$ cat config.mk
export PLATFORM = ihp-sg13g2
export DESIGN_NAME = glb_load_sequencer
export DESIGN_NICKNAME = d
export VERILOG_FILES = /design/src/rtl/glb_load_sequencer.sv
export SDC_FILE = /design/constraint.sdc
export NUM_CORES = 1
export LEC_CHECK = 0
export ABC_AREA = 1
export BUFFER_PORTS_ARGS = -buffer_cell sg13g2_buf_4
export CAP_MARGIN = 20
export CELL_PAD_IN_SITES_DETAIL_PLACEMENT = 1
export CELL_PAD_IN_SITES_GLOBAL_PLACEMENT = 1
export CORE_ASPECT_RATIO = 0.8
export CORE_MARGIN = 20
export CORE_UTILIZATION = 25
export DETAILED_ROUTE_END_ITERATION = 16
export PLACE_DENSITY = 0.57
export SYNTH_ARGS = -nofsm -noshare
export SYNTH_HDL_FRONTEND = slang
export SYNTH_SLANG_ARGS = --single-unit
$ cat constraint.sdc
create_clock -name clk -period 1.2 [get_ports clk]
set_input_delay 0 -clock clk [delete_from_list [all_inputs] [get_ports clk]]
set_output_delay 0 -clock clk [all_outputs]
set_load 0.02 [all_outputs]
$ cat src/rtl/glb_load_sequencer.sv
// Sequences DRAM words into bias, ifmap and weight global buffers
// in a fixed order, with a registered SRAM write port.
//
// Ports:
//   clk, rst          single clock, synchronous active-high reset
//   start, load_mask  begin a sequence; bit0 bias, bit1 ifmap, bit2 weight
//   abort             return to idle, dropping the word taken this cycle
//   ready, data_in    DRAM word valid / DRAM word
//   data_req          a word is taken this cycle when ready is also high
//   *_wen, wr_addr,   registered SRAM write, one cycle after the word is taken
//   wr_data
//   busy, load_done   sequence in progress / one-cycle completion pulse
module glb_load_sequencer #(
  parameter int BIAS_WORDS   = 64,
  parameter int IFMAP_WORDS  = 16,
  parameter int WEIGHT_WORDS = 1024
) (
  input  logic        clk,
  input  logic        rst,
  input  logic        start,
  input  logic [2:0]  load_mask,
  input  logic        abort,
  input  logic        ready,
  input  logic [31:0] data_in,
  output logic        data_req,
  output logic        bias_wen,
  output logic        ifmap_wen,
  output logic        weight_wen,
  output logic [9:0]  wr_addr,
  output logic [31:0] wr_data,
  output logic        busy,
  output logic        load_done
);

  typedef enum logic [2:0] {
    S_IDLE,
    S_BIAS,
    S_IFMAP,
    S_WEIGHT,
    S_DONE
  } state_t;

  localparam logic [9:0] B_LAST = 10'(BIAS_WORDS - 1);
  localparam logic [9:0] I_LAST = 10'(IFMAP_WORDS - 1);
  localparam logic [9:0] W_LAST = 10'(WEIGHT_WORDS - 1);

  state_t      state_q, state_d;
  logic [2:0]  mask_q, mask_d;
  logic [9:0]  cnt_q, cnt_d;
  logic [2:0]  wen_q, wen_d;
  logic [9:0]  addr_q, addr_d;
  logic [31:0] data_q, data_d;

  logic        accept;
  logic        last;

  // First enabled region in fixed order, or DONE if none remains.
  function automatic state_t pick(input logic [2:0] m);
    state_t s;
    if (m[0])      s = S_BIAS;
    else if (m[1]) s = S_IFMAP;
    else if (m[2]) s = S_WEIGHT;
    else           s = S_DONE;
    return s;
  endfunction

  always_ff @(posedge clk) begin
    if (rst) begin
      state_q <= S_IDLE;
      mask_q  <= '0;
      cnt_q   <= '0;
      wen_q   <= '0;
      addr_q  <= '0;
      data_q  <= '0;
    end else begin
      state_q <= state_d;
      mask_q  <= mask_d;
      cnt_q   <= cnt_d;
      wen_q   <= wen_d;
      addr_q  <= addr_d;
      data_q  <= data_d;
    end
  end

  always_comb begin
    state_d  = state_q;
    mask_d   = mask_q;
    cnt_d    = cnt_q;
    wen_d    = '0;
    addr_d   = addr_q;
    data_d   = data_q;
    data_req = 1'b0;
    last     = 1'b0;

    unique case (state_q)
      S_IDLE: begin
        // start wins over a simultaneous abort here
        if (start) begin
          mask_d  = load_mask;
          cnt_d   = '0;
          state_d = pick(load_mask);
        end
      end
      S_BIAS: begin
        data_req = 1'b1;
        last     = (cnt_q == B_LAST);
      end
      S_IFMAP: begin
        data_req = 1'b1;
        last     = (cnt_q == I_LAST);
      end
      S_WEIGHT: begin
        data_req = 1'b1;
        last     = (cnt_q == W_LAST);
      end
      S_DONE: begin
        state_d = S_IDLE;
      end
      default: begin
        state_d = S_IDLE;
      end
    endcase

    accept = data_req & ready;

    if (accept) begin
      if (last) begin
        cnt_d = '0;
        unique case (state_q)
          S_BIAS:  state_d = pick(mask_q & 3'b110);
          S_IFMAP: state_d = pick(mask_q & 3'b100);
          default: state_d = S_DONE;
        endcase
      end else begin
        cnt_d = cnt_q + 10'd1;
      end
      if (!abort) begin
        wen_d  = {state_q == S_WEIGHT,
                  state_q == S_IFMAP,
                  state_q == S_BIAS};
        addr_d = cnt_q;
        data_d = data_in;
      end
    end

    if (abort && state_q != S_IDLE) begin
      state_d = S_IDLE;
      cnt_d   = '0;
    end
  end

  assign bias_wen   = wen_q[0];
  assign ifmap_wen  = wen_q[1];
  assign weight_wen = wen_q[2];
  assign wr_addr    = addr_q;
  assign wr_data    = data_q;
  assign busy       = (state_q != S_IDLE);
  assign load_done  = (state_q == S_DONE);

endmodule

$ cat ihp-sg13g2_excerpts/config.mk
# Some lines of ihp-sg13g2/config.mk
# A value set with ?= is a default, which the design's own settings replace.
export DONT_USE_CELLS += \
sg13g2_lgcp_1 \
sg13g2_sighold \
sg13g2_slgcp_1 \
sg13g2_dfrbp_2
export IO_PLACER_V ?= Metal2
export IO_PLACER_H ?= Metal3
export CORE_MARGIN ?= 17.5
export PLACE_DENSITY ?= 0.65
export MIN_ROUTING_LAYER    ?= Metal2
export MAX_ROUTING_LAYER    ?= Metal5
$ cat ihp-sg13g2_excerpts/tech.lef
# Some lines of ihp-sg13g2/lef/sg13g2_tech.lef
LAYER Metal1
  TYPE ROUTING ;
  DIRECTION HORIZONTAL ;
  PITCH 0.42 ;
  WIDTH 0.16 ;
END Metal1
LAYER Metal2
  TYPE ROUTING ;
  DIRECTION VERTICAL ;
  PITCH 0.48 ;
  WIDTH 0.20 ;
END Metal2
LAYER Metal3
  TYPE ROUTING ;
  DIRECTION HORIZONTAL ;
  PITCH 0.42 ;
  WIDTH 0.20 ;
END Metal3
LAYER Metal4
  TYPE ROUTING ;
  DIRECTION VERTICAL ;
  PITCH 0.48 ;
  WIDTH 0.20 ;
END Metal4
LAYER Metal5
  TYPE ROUTING ;
  DIRECTION HORIZONTAL ;
  PITCH 0.42 ;
  WIDTH 0.20 ;
END Metal5
# Some lines of ihp-sg13g2/lef/sg13g2_stdcell.lef
SITE CoreSite
  CLASS CORE ;
  SIZE 0.48 BY 3.78 ;
END CoreSite
$ cat ihp-sg13g2_excerpts/setRC.tcl
# Some lines of ihp-sg13g2/setRC.tcl
# Resistance in kohm and capacitance in pF, per um of wire. Final timing uses extracted values instead.
set_layer_rc -layer Metal2 -resistance 2.53519E-03 -capacitance 1.69121E-04
set_layer_rc -layer Metal3 -resistance 1.54329E-03 -capacitance 1.82832E-04
set_layer_rc -layer Metal4 -resistance 6.31424E-04 -capacitance 1.66454E-04
set_layer_rc -layer Metal5 -resistance 6.84051E-04 -capacitance 8.57431E-05
set_wire_rc -signal -resistance 2.07259E-03 -capacitance 1.73072E-04
set_wire_rc -clock -resistance 2.48603E-03 -capacitance 1.44812E-04
$ cat ihp-sg13g2_excerpts/cells.lib
/* An excerpt, not the whole library; the values are those that the flow read. It holds, for a
   selection of cell families, the type with the most total area after synthesis of run 1. Some
   cells of the worst setup path after synthesis of run 1 are included. Delay tables are given for
   some arcs of that path, cut to the rows and columns near its slews and loads. Where several
   tables fit an arc's edges, the slowest sets its delay; tables that set no delay on this path are
   left out. Everything else is left out. */
/* ihp-sg13g2/lib/sg13g2_stdcell_typ_1p20V_25C.lib */
library (sg13g2_stdcell_typ_1p20V_25C) {
  delay_model : table_lookup;
  capacitive_load_unit (1,pf);
  leakage_power_unit : "1pW";
  time_unit : "1ns";
  voltage_unit : "1V";
  input_threshold_pct_fall : 50;
  input_threshold_pct_rise : 50;
  nom_temperature : 25;
  nom_voltage : 1.2;
  output_threshold_pct_fall : 50;
  output_threshold_pct_rise : 50;
  slew_lower_threshold_pct_fall : 20;
  slew_lower_threshold_pct_rise : 20;
  slew_upper_threshold_pct_fall : 80;
  slew_upper_threshold_pct_rise : 80;
  operating_conditions (sg13g2_stdcell_typ_1p20V_25C) {
    process : 1;
    temperature : 25;
    voltage : 1.2;
  }
  lu_table_template (TIMING_DELAY_7x7ds1) {
    variable_1 : input_net_transition;
    variable_2 : total_output_net_capacitance;
  }
  cell (sg13g2_a21oi_1) {
    area : 9.072;
    cell_leakage_power : 114.477;
    pin (Y) {
      direction : "output";
      function : "!((A1*A2)+B1)";
    }
    pin (A1) {
      direction : "input";
      capacitance : 0.00301392;
      rise_capacitance : 0.00298592;
      fall_capacitance : 0.00304192;
    }
    pin (A2) {
      direction : "input";
      capacitance : 0.00304949;
      rise_capacitance : 0.00309582;
      fall_capacitance : 0.00300316;
    }
    pin (B1) {
      direction : "input";
      capacitance : 0.00287829;
      rise_capacitance : 0.0029488;
      fall_capacitance : 0.00280779;
    }
  }
  cell (sg13g2_a22oi_1) {
    area : 10.8486;
    pin (Y) {
      direction : "output";
      function : "!((A1*A2)+(B1*B2))";
      timing () {
        related_pin : "A2";
        timing_sense : negative_unate;
        timing_type : combinational;
        when : "(A1 * B1)";
        cell_rise (TIMING_DELAY_7x7ds1) {
          index_1 ("0.0186, 0.0966, 0.174");
          index_2 ("0.001, 0.0234");
          values ( \
            "0.0613914, 0.19217", \
            "0.0914372, 0.225951", \
            "0.110246, 0.254308" \
          );
        }
      }
    }
    pin (A1) {
      direction : "input";
      capacitance : 0.00310361;
      rise_capacitance : 0.00308057;
      fall_capacitance : 0.00312665;
    }
    pin (A2) {
      direction : "input";
      capacitance : 0.00309569;
      rise_capacitance : 0.00314706;
      fall_capacitance : 0.00304433;
    }
    pin (B1) {
      direction : "input";
      capacitance : 0.00303787;
      rise_capacitance : 0.00317505;
      fall_capacitance : 0.0029007;
    }
    pin (B2) {
      direction : "input";
      capacitance : 0.00301539;
      rise_capacitance : 0.00307879;
      fall_capacitance : 0.002952;
    }
  }
  cell (sg13g2_dfrbpq_1) {
    area : 48.9888;
    cell_leakage_power : 510.516;
    pin (Q) {
      direction : "output";
      function : "IQ";
      timing () {
        related_pin : "CLK";
        timing_sense : non_unate;
        timing_type : rising_edge;
        cell_fall (TIMING_DELAY_7x7ds1) {
          index_1 ("0.0186, 0.0966");
          index_2 ("0.0234, 0.039");
          values ( \
            "0.209118, 0.243731", \
            "0.246853, 0.281603" \
          );
        }
      }
    }
    pin (CLK) {
      direction : "input";
      capacitance : 0.00276968;
      rise_capacitance : 0.00296935;
      fall_capacitance : 0.00253673;
    }
    pin (D) {
      direction : "input";
      capacitance : 0.00141962;
      rise_capacitance : 0.00140953;
      fall_capacitance : 0.00142972;
    }
    pin (RESET_B) {
      direction : "input";
      capacitance : 0.00508666;
      rise_capacitance : 0.00509659;
      fall_capacitance : 0.00507838;
    }
    ff (IQ,IQN) {
      clear : "RESET_B'";
      clocked_on : "CLK";
      next_state : "D";
    }
  }
  cell (sg13g2_inv_1) {
    area : 5.4432;
    cell_leakage_power : 63.0032;
    pin (Y) {
      direction : "output";
      function : "!(A)";
    }
    pin (A) {
      direction : "input";
      capacitance : 0.00286745;
      rise_capacitance : 0.0029192;
      fall_capacitance : 0.00281571;
    }
  }
  cell (sg13g2_inv_2) {
    area : 7.2576;
    pin (Y) {
      direction : "output";
      function : "!(A)";
      timing () {
        related_pin : "A";
        timing_sense : negative_unate;
        timing_type : combinational;
        cell_fall (TIMING_DELAY_7x7ds1) {
          index_1 ("0.0186, 0.0966, 0.174, 0.3294");
          index_2 ("0.001, 0.0468");
          values ( \
            "0.0173028, 0.0716669", \
            "0.0342181, 0.117249", \
            "0.0429622, 0.15119", \
            "0.0539328, 0.201876" \
          );
        }
      }
    }
    pin (A) {
      direction : "input";
      capacitance : 0.00567488;
      rise_capacitance : 0.0057764;
      fall_capacitance : 0.00557335;
    }
  }
  cell (sg13g2_inv_4) {
    area : 10.8864;
    pin (Y) {
      direction : "output";
      function : "!(A)";
      timing () {
        related_pin : "A";
        timing_sense : negative_unate;
        timing_type : combinational;
        cell_rise (TIMING_DELAY_7x7ds1) {
          index_1 ("0.0186, 0.0966, 0.174");
          index_2 ("0.001, 0.0936");
          values ( \
            "0.01671, 0.0844096", \
            "0.031066, 0.126824", \
            "0.0379709, 0.16034" \
          );
        }
      }
    }
    pin (A) {
      direction : "input";
      capacitance : 0.0112211;
      rise_capacitance : 0.0114223;
      fall_capacitance : 0.0110198;
    }
  }
  cell (sg13g2_nand3_1) {
    area : 9.072;
    pin (Y) {
      direction : "output";
      function : "!(A*B*C)";
      timing () {
        related_pin : "B";
        timing_sense : negative_unate;
        timing_type : combinational;
        cell_fall (TIMING_DELAY_7x7ds1) {
          index_1 ("0.0186, 0.0966, 0.174");
          index_2 ("0.001, 0.0234, 0.039");
          values ( \
            "0.0533148, 0.188643, 0.281644", \
            "0.0793009, 0.223065, 0.316535", \
            "0.0964369, 0.254611, 0.349713" \
          );
        }
      }
    }
    pin (A) {
      direction : "input";
      capacitance : 0.00287977;
      rise_capacitance : 0.00291574;
      fall_capacitance : 0.0028438;
    }
    pin (B) {
      direction : "input";
      capacitance : 0.00300949;
      rise_capacitance : 0.00311491;
      fall_capacitance : 0.00290407;
    }
    pin (C) {
      direction : "input";
      capacitance : 0.00297917;
      rise_capacitance : 0.00310025;
      fall_capacitance : 0.00285809;
    }
  }
  cell (sg13g2_nor2_2) {
    area : 10.8864;
    pin (Y) {
      direction : "output";
      function : "!(A+B)";
      timing () {
        related_pin : "B";
        timing_sense : negative_unate;
        timing_type : combinational;
        cell_rise (TIMING_DELAY_7x7ds1) {
          index_1 ("0.0966, 0.174, 0.3294");
          index_2 ("0.001, 0.0234");
          values ( \
            "0.0515849, 0.133242", \
            "0.062146, 0.161613", \
            "0.0767924, 0.204997" \
          );
        }
      }
    }
    pin (A) {
      direction : "input";
      capacitance : 0.00580332;
      rise_capacitance : 0.0057576;
      fall_capacitance : 0.00584904;
    }
    pin (B) {
      direction : "input";
      capacitance : 0.00560432;
      rise_capacitance : 0.00575112;
      fall_capacitance : 0.00545751;
    }
  }
  cell (sg13g2_o21ai_1) {
    area : 9.072;
    cell_leakage_power : 126.64;
    pin (Y) {
      direction : "output";
      function : "!((A1+A2)*B1)";
    }
    pin (A1) {
      direction : "input";
      capacitance : 0.00337155;
      rise_capacitance : 0.00346418;
      fall_capacitance : 0.00327892;
    }
    pin (A2) {
      direction : "input";
      capacitance : 0.0033406;
      rise_capacitance : 0.00352754;
      fall_capacitance : 0.00315366;
    }
    pin (B1) {
      direction : "input";
      capacitance : 0.00320963;
      rise_capacitance : 0.00329962;
      fall_capacitance : 0.00311964;
    }
  }
}
* The excerpt's cells in the synthesized netlist of run 1
Instances and area:
- dfrbpq_1 | count 60, area 2939.3 um^2
- a21oi_1 | count 53, area 480.8 um^2
- o21ai_1 | count 51, area 462.7 um^2
- inv_1 | count 59, area 321.1 um^2
- nand3_1 | count 9, area 81.6 um^2
- a22oi_1 | count 6, area 65.1 um^2
- inv_4 | count 3, area 32.7 um^2
- nor2_2 | count 3, area 32.7 um^2
- inv_2 | count 3, area 21.8 um^2
- other types (19) | count 78, area 821.9 um^2
- all cells | count 325, area 5259.7 um^2

* Cell delays on the worst setup path before layout of run 1
No wires, ideal clock.
Launch: path type reg-to-reg, clock arrival at the launching flip-flop 0.0000 ns
Arcs:
- dfrbpq_1 | timing arc CLK to Q, edge in and out rise to fall, slew at the input 0.0000 ns, load capacitance 0.0255 pF, arc delay 0.2048 ns
- inv_4 | timing arc A to Y, edge in and out fall to rise, slew at the input 0.0850 ns, load capacitance 0.0121 pF, arc delay 0.0400 ns
- nand3_1 | timing arc B to Y, edge in and out rise to fall, slew at the input 0.0318 ns, load capacitance 0.0374 pF, arc delay 0.2781 ns
- nor2_2 | timing arc B to Y, edge in and out fall to rise, slew at the input 0.3218 ns, load capacitance 0.0212 pF, arc delay 0.1906 ns
- inv_2 | timing arc A to Y, edge in and out rise to fall, slew at the input 0.1601 ns, load capacitance 0.0214 pF, arc delay 0.0875 ns
- a22oi_1 | timing arc A2 to Y, edge in and out fall to rise, slew at the input 0.0629 ns, load capacitance 0.0058 pF, arc delay 0.1066 ns
- nor3_2 | timing arc B to Y, edge in and out rise to fall, slew at the input 0.0974 ns, load capacitance 0.0014 pF, arc delay 0.0539 ns
End of the path: arrival 0.9615 ns, required time 1.0785 ns, path slack 0.1171 ns

==> results of run 1 <==
cell families after synthesis:
family,synth area share
AOI/OAI and AO/OA,0.197
other,0.00138
DFF,0.559
and+or+nand+nor,0.125
buffers and inverters,0.112
xor gates and xnor gates,0.00552
placed cells by master, fill, tap and decap left out, types with 3 or more instances in the layout:
| master | synthesis | routed |
|---|---|---|
| buf_4 | 5 | 89 |
| inv_1 | 59 | 62 |
| tiehi | 1 | 60 |
| dfrbpq_1 | 60 | 58 |
| a21oi_1 | 53 | 52 |
| o21ai_1 | 51 | 51 |
| dlygate4sd3_1 | 0 | 38 |
| buf_1 | 5 | 35 |
| nor2_1 | 20 | 18 |
| buf_16 | 0 | 16 |
| buf_2 | 1 | 14 |
| nand2_1 | 13 | 11 |
| nand3_1 | 9 | 9 |
| nand2_2 | 7 | 9 |
| a22oi_1 | 6 | 6 |
| nor2_2 | 3 | 5 |
| nor3_2 | 5 | 5 |
| buf_8 | 4 | 5 |
| inv_4 | 3 | 4 |
| nor3_1 | 4 | 4 |
| inv_2 | 3 | 3 |
| a21oi_2 | 2 | 3 |
report_power, final:
part           internal, uW  switching (uW)
Combinational           360             357
Clock                  2000             776
Sequential             2860            41.4
sequential cells by signal (all words and copies together), names as in the netlist:
name     flops
cnt_q       10
mask_q       2
state_q      3
wen_q        3
wr_addr     10
wr_data     32
cells in the mapped netlist, drive strengths merged:
master  instances  area (sq um)
and3            1          12.7
nor4            1          21.8
nor2b           4          43.5
a21oi          55           510
nand3b          1          12.7
buf            15           212
xnor2           2          29.0
tiehi           1          7.26
nor3            9           118
o21ai          51           463
nand4           1          10.9
dfrbpq         60          2940
nand2b          1          9.07
nand2          20           171
nor2           23           178
a22oi           6          65.1
nand3           9          81.6
inv            65           376
metal layers:
metal	wire length [microns]	GRT usage	part of all wire	up-vias
Metal4	27	0	0.0020	0
Metal2	7520	0.136	0.56	1220
Metal3	5760	0.0870	0.43	6
Metal1	-	-	-	1539
Metal5	0	0	0	-
area by class of cell:
| cell class | count | area share |
|---|---|---|
| tie cells | 60 | 0.0502 |
| flip-flops and latches | 60 | 0.339 |
| repair buffers | 180 | 0.275 |
| inverters | 65 | 0.0440 |
| multi-input cells | 184 | 0.202 |
| clock inverters | 4 | 0.00251 |
| clock buffers | 17 | 0.0864 |
worst register-to-register path, stage delays in order, from the launching register on:
cell      delay, ps
dfrbpq_2        200
buf_2            90
nand2_2          70
nand2_2          60
nand2_2          80
inv_4            50
nand2b_2         80
buf_2           120
buf_2           120
o21ai_1         110
a21oi_1          50
timing repair:
action	4_1_cts	5_1_grt
pin swaps	4	9
setup endpoints to repair	30	55
hold buffers	38	0
gates cloned	0	0
setup buffers	4	12
resized for setup	12	11
hold endpoints to repair	40	0
stage by stage:
step,util,hold WS (ps),total power (uW)
after CTS,0.423,19.2,6430
after global routing,0.430,3.49,6630
final,0.430,30.3,6400
after detailed placement,0.350,177,3510
after floorplan,-,56.3,3210
after global placement,0.350,175,3500
how the worst max path moves through the flow:
| stage | startpoint | end | slack, ps | cells after the start |
|---|---|---|---|---|
| floorplan | state_q[0] | cnt_q[9] | 120 | 6 |
| global placement | state_q[1] | state_q[1] | -80 | 9 |
| detailed placement | state_q[1] | state_q[0] | -90 | 11 |
| CTS | state_q[1] | state_q[0] | -20 | 8 |
| global route | state_q[1] | wr_addr[0] | -30 | 10 |
| finish | state_q[1] | wr_data[6] | 50 | 10 |
==> flow_metrics.tcl, run 1 <==
set metrics [dict create \
    stdcell_count 570 \
    htree_levels 4 \
    grt_setup_unrepaired "true" \
    gp_congestion 0.520 \
    hp-class "input pin to flop" \
    synth_warnings 1 \
    reg2reg_slack_ps 50 \
    portBuffers 87 \
    path_buf_inv 4 \
    holdPathStages 5 \
    die_area_sq_um 34300 \
    max_cap_viol_count 0 \
    drc 0 \
    crit_path_top_delay_cell "dfrbpq_2" \
    violations "fanout limit" \
    worst_pin_slew_ps 210 \
    relSlewSlack 0.916 \
    grt_overflow 0 \
    stdcell_area_sq_um 8670 \
    min_period_over_period 0.955 \
    synth_cell_types 28 \
    cts_tree "done" \
    grt_pass1_wl_microns 20700 \
    num_antenna_cells 0 \
    cts_buffers 17 \
    cts.sinks 60 \
    clk_pin_slew_ps 30 \
    worst_slack_ps 53.5 \
    arrival_ps 1320 \
    peakVddDrop_uv 6070 \
    clk_path_buf_depth 2 \
    dp.cells 495 \
    register_area_sq_um 2940 \
    critical_path_class "flop to flop" \
    critPathTopFamily "buffers and inverters" \
    multiInputGateArea_sq_um 1750 \
    drive_gt1_frac 0.279 \
    worstSkewPairLatency_ps 300 \
    antenna_left 0 \
    dieWidth_microns 202 \
    status "finished, violations left" \
    wire_per_inst_microns 23.3 \
    drv_fanout 1 \
    fin_skew_ps 9.58 \
    maxSlewViolCount 0 \
    timing.rr.end "wr_data[6]" \
    ys_ff_latch 60 \
    dr.first_iter.drc_count 41 \
    fmax_ghz 0.872 \
    setup_viol 0 \
    final_nets 608 \
    setup_tns_ps 0 \
    powerDensity_nw_per_um2 738 \
    hold_end "cnt_q[8]" \
    grt_max_degree 17 \
    worst-r2r-cell-count 10 \
    dp_hpwl_microns 10100 \
    syn-mean-instance-area_sq_um 16.2 \
    cp_max_fo 8 \
    placed_area_sq_um 7050 \
    initial_core_util 0.261 \
    wirelength_microns 13300 \
    num_rows 33 \
    worst_r2r_startpoint "state_q[1]" \
    die_y_microns 170 \
    syn_inst 325 \
    worst_ep_required_time_ps 1370 \
    ioPinCount 88 \
    worstHoldStart "abort" \
    area_growth_pct 64.8 \
    fin_crit_ps 1150 \
    path_cells "buf_2 > nand2_2 > nand2_2 > nand2_2 > inv_4 > nand2b_2 > buf_2 > buf_2 > o21ai_1 > a21oi_1" \
    syn_area_sq_um 5260 \
    tap_cells 0 \
    p_leak_uw 0.741 \
    hold_viol_final 0 \
    num_vias 2765 \
    viasPerCell 4.85 \
    dr.pass1.iters 4 \
    ys_seq_area_frac 0.559 \
    endpoint_kind "flop" \
    post-place-ws_ps -94.3 \
    coreArea_sq_um 20200 \
    fill_cells 1392 \
    gr-usage-all-layers 0.0542 \
    max_stage_delay_ps 200 \
    critPathLaunchType "flop" \
    grt_pass1_vias 3125 \
    antenna_found_initial 0 \
    clock_tree.root_cell "buf_8" \
]
Power figures use the tool's default switching activity.
==> run 2, diff against run 1 <==
--- a/config.mk
+++ b/config.mk
@@ -12,9 +12,9 @@
 export CELL_PAD_IN_SITES_GLOBAL_PLACEMENT = 1
 export CORE_ASPECT_RATIO = 0.8
 export CORE_MARGIN = 20
-export CORE_UTILIZATION = 25
+export CORE_UTILIZATION = 41
 export DETAILED_ROUTE_END_ITERATION = 16
-export PLACE_DENSITY = 0.57
+export PLACE_DENSITY = 0.85
 export SYNTH_ARGS = -nofsm -noshare
 export SYNTH_HDL_FRONTEND = slang
 export SYNTH_SLANG_ARGS = --single-unit
==> run 2 against run 1 <==
  * The run ends with fanout limit, setup timing unresolved
  * Critical path type unchanged
  * Via count is 16% higher
  * Largest power group unchanged
  * Final cell count is 0.53% lower
  * Clock skew hardly changed
  * Die area is 31% lower
  * Worst setup slack worse by 83 ps
==> flow_metrics.tcl, run 2 (same netlist as run 1, synthesis figures left out) <==
set metrics [dict create \
    initial_core_util 0.424 \
    dieWidth_microns 167 \
    hp-class "input pin to flop" \
    die_y_microns 141 \
    layout_common_cells "buf_4 (93), inv_1 (63), tiehi (60), dfrbpq_1 (55), a21oi_1 (52)" \
    grt_max_degree 17 \
    grt_pass1_vias 3197 \
    crit_start "cnt_q[8]" \
    register_area_sq_um 2950 \
    layout_commonest_cell "buf_4" \
    critical_path_class "flop to flop" \
    cp-endpoint "state_q[0]" \
    max_cap_viol_count 0 \
    drc 0 \
    htree_levels 4 \
    p_clk_frac 0.312 \
    min_period_over_period 1.02 \
    cts_buffers 17 \
    gp_congestion 0.549 \
    relSlewSlack 0.913 \
    max_stage_delay_ps 250 \
    grt_setup_unrepaired "true" \
    timing.rr.end "state_q[0]" \
    drive_gt1_frac 0.270 \
    setup_viol 4 \
    cts_tree "done" \
    dr.pass1.iters 4 \
    arrival_ps 1430 \
    crit_cells 10 \
    endpoint_kind "flop" \
    fmax_ghz 0.813 \
    critPathLaunchType "flop" \
    setup_tns_ps -86.0 \
    violations "fanout limit, setup timing" \
    intPower_uw 4220 \
    worst_pin_slew_ps 218 \
    clock_tree.root_cell "buf_4" \
    dp_hpwl_microns 10500 \
    clk_path_buf_depth 2 \
    num_rows 26 \
    worst_slack_ps -30.0 \
    peakVddDrop_uv 9700 \
    antenna_left 0 \
    viasPerCell 5.66 \
    dr.first_iter.drc_count 252 \
    worstSkewPairLatency_ps 340 \
    crit_top_cell "nand2_1" \
    path_cells "nand2_1 > inv_1 > nand2_1 > nor2_1 > nor2_1 > nor2_1 > nand2_1 > nand2_1 > nand2_1 > a21oi_2" \
    ioPinCount 88 \
    placed_area_sq_um 7070 \
    clk_pin_slew_ps 30 \
    metal4_length_microns 998 \
    comb_power_share 0.141 \
    maxSlewViolCount 0 \
    p_seq_frac 0.547 \
    reg2reg_slack_ps -30 \
    wire_per_inst_microns 30.2 \
    cts.sinks 60 \
    grt_overflow 0 \
    fin_crit_ps 1230 \
    die_area_sq_um 23500 \
    num_antenna_cells 0 \
    status "finished, violations left" \
    num_vias 3212 \
    worst_r2r_startpoint "cnt_q[8]" \
    path_buf_inv 1 \
    worst_ep_required_time_ps 1400 \
    p_leak_uw 0.261 \
    drv_fanout 1 \
    multiInputGateArea_sq_um 1740 \
    p_sw_uw 1090 \
    worst-r2r-cell-count 10 \
    grt_pass1_wl_microns 24300 \
    gr-usage-all-layers 0.0945 \
    swShare 0.206 \
    final_nets 605 \
    wirelength_microns 17200 \
    fin_skew_ps 9.96 \
    portBuffers 87 \
    fill_cells 809 \
    metal2_length_microns 9950 \
    powerDensity_nw_per_um2 640 \
    stdcell_area_sq_um 8300 \
    critPathTopFamily "simple AND/OR/NAND/NOR gates" \
    tap_cells 0 \
    cp_max_fo 5 \
    area_growth_pct 57.7 \
    largest_reg_flops 32 \
    hold_viol_final 0 \
    antenna_found_initial 0 \
    wl_metal3_microns 6200 \
    crit_path_top_delay_cell "dfrbpq_1" \
    coreArea_sq_um 12400 \
]
run 2: repair_timing:
| item | CTS | global route |
|---|---|---|
| gates resized for setup | 4 | 14 |
| endpoints found under the hold margin | 46 | 0 |
| endpoints found under the setup margin | 12 | 54 |
| setup buffers | 0 | 11 |
| pin swaps | 1 | 9 |
| hold buffers | 39 | 0 |
run 2: cell type report:
type | count | area share
sequential | 60 | 0.355
timing repair buffer | 177 | 0.287
multi-input combinational | 184 | 0.210
tie | 60 | 0.0525
clock buffer | 17 | 0.0472
inverter | 65 | 0.0453
clock inverter | 4 | 0.00262
run 2: routing by layer:
metal | vias up | part of all wire | global-route usage
Metal1 | 1528 | - | -
Metal5 | - | 0 | 0
Metal2 | 1554 | 0.58 | 0.269
Metal3 | 130 | 0.36 | 0.125
Metal4 | 0 | 0.058 | 0.00455
run 2: how the worst min path moves through the flow:
stage | startpoint | to | slack [ps] | cells past startpoint
after floorplan | rst | wen_q[0] | 60 | 1
after global placement | rst | wen_q[2] | 170 | 2
after detailed placement | rst | wen_q[0] | 170 | 2
after CTS | rst | wen_q[0] | 190 | 3
after global routing | rst | wen_q[1] | 180 | 3
final | rst | wen_q[0] | 210 | 3
run 2: worst reg2reg max path: stages, from the launching register on:
cell and delay (ps):
dfrbpq_1 250, nand2_1 100, inv_1 60, nand2_1 60
nor2_1 100, nor2_1 120, nor2_1 100, nand2_1 90
nand2_1 50, nand2_1 80, a21oi_2 90
run 2: stage by stage:
| step | utilization | worst slack [ps] | power [uW] | std cells | hold WS, ps |
|---|---|---|---|---|---|
| after floorplan | - | 117 | 3210 | 384 | 56.3 |
| after global placement | 0.570 | 40.8 | 3480 | 496 | 168 |
| after detailed placement | 0.570 | -27.0 | 3510 | 496 | 169 |
| after CTS | 0.655 | 10.4 | 5210 | 556 | 188 |
| after global routing | 0.669 | -119 | 5490 | 567 | 182 |
| final | 0.669 | -30.0 | 5310 | 567 | 210 |
run 2: power by group through the flow:
| stage | clock network (uW) | logic [uW] | registers (uW) |
|---|---|---|---|
| 2_1_floorplan | 0 | 245 | 2970 |
| 3_3_place_gp | 0 | 563 | 2920 |
| 3_5_place_dp | 0 | 582 | 2930 |
| 4_1_cts | 1630 | 672 | 2910 |
| 5_1_grt | 1770 | 805 | 2910 |
| 6_report | 1660 | 749 | 2910 |
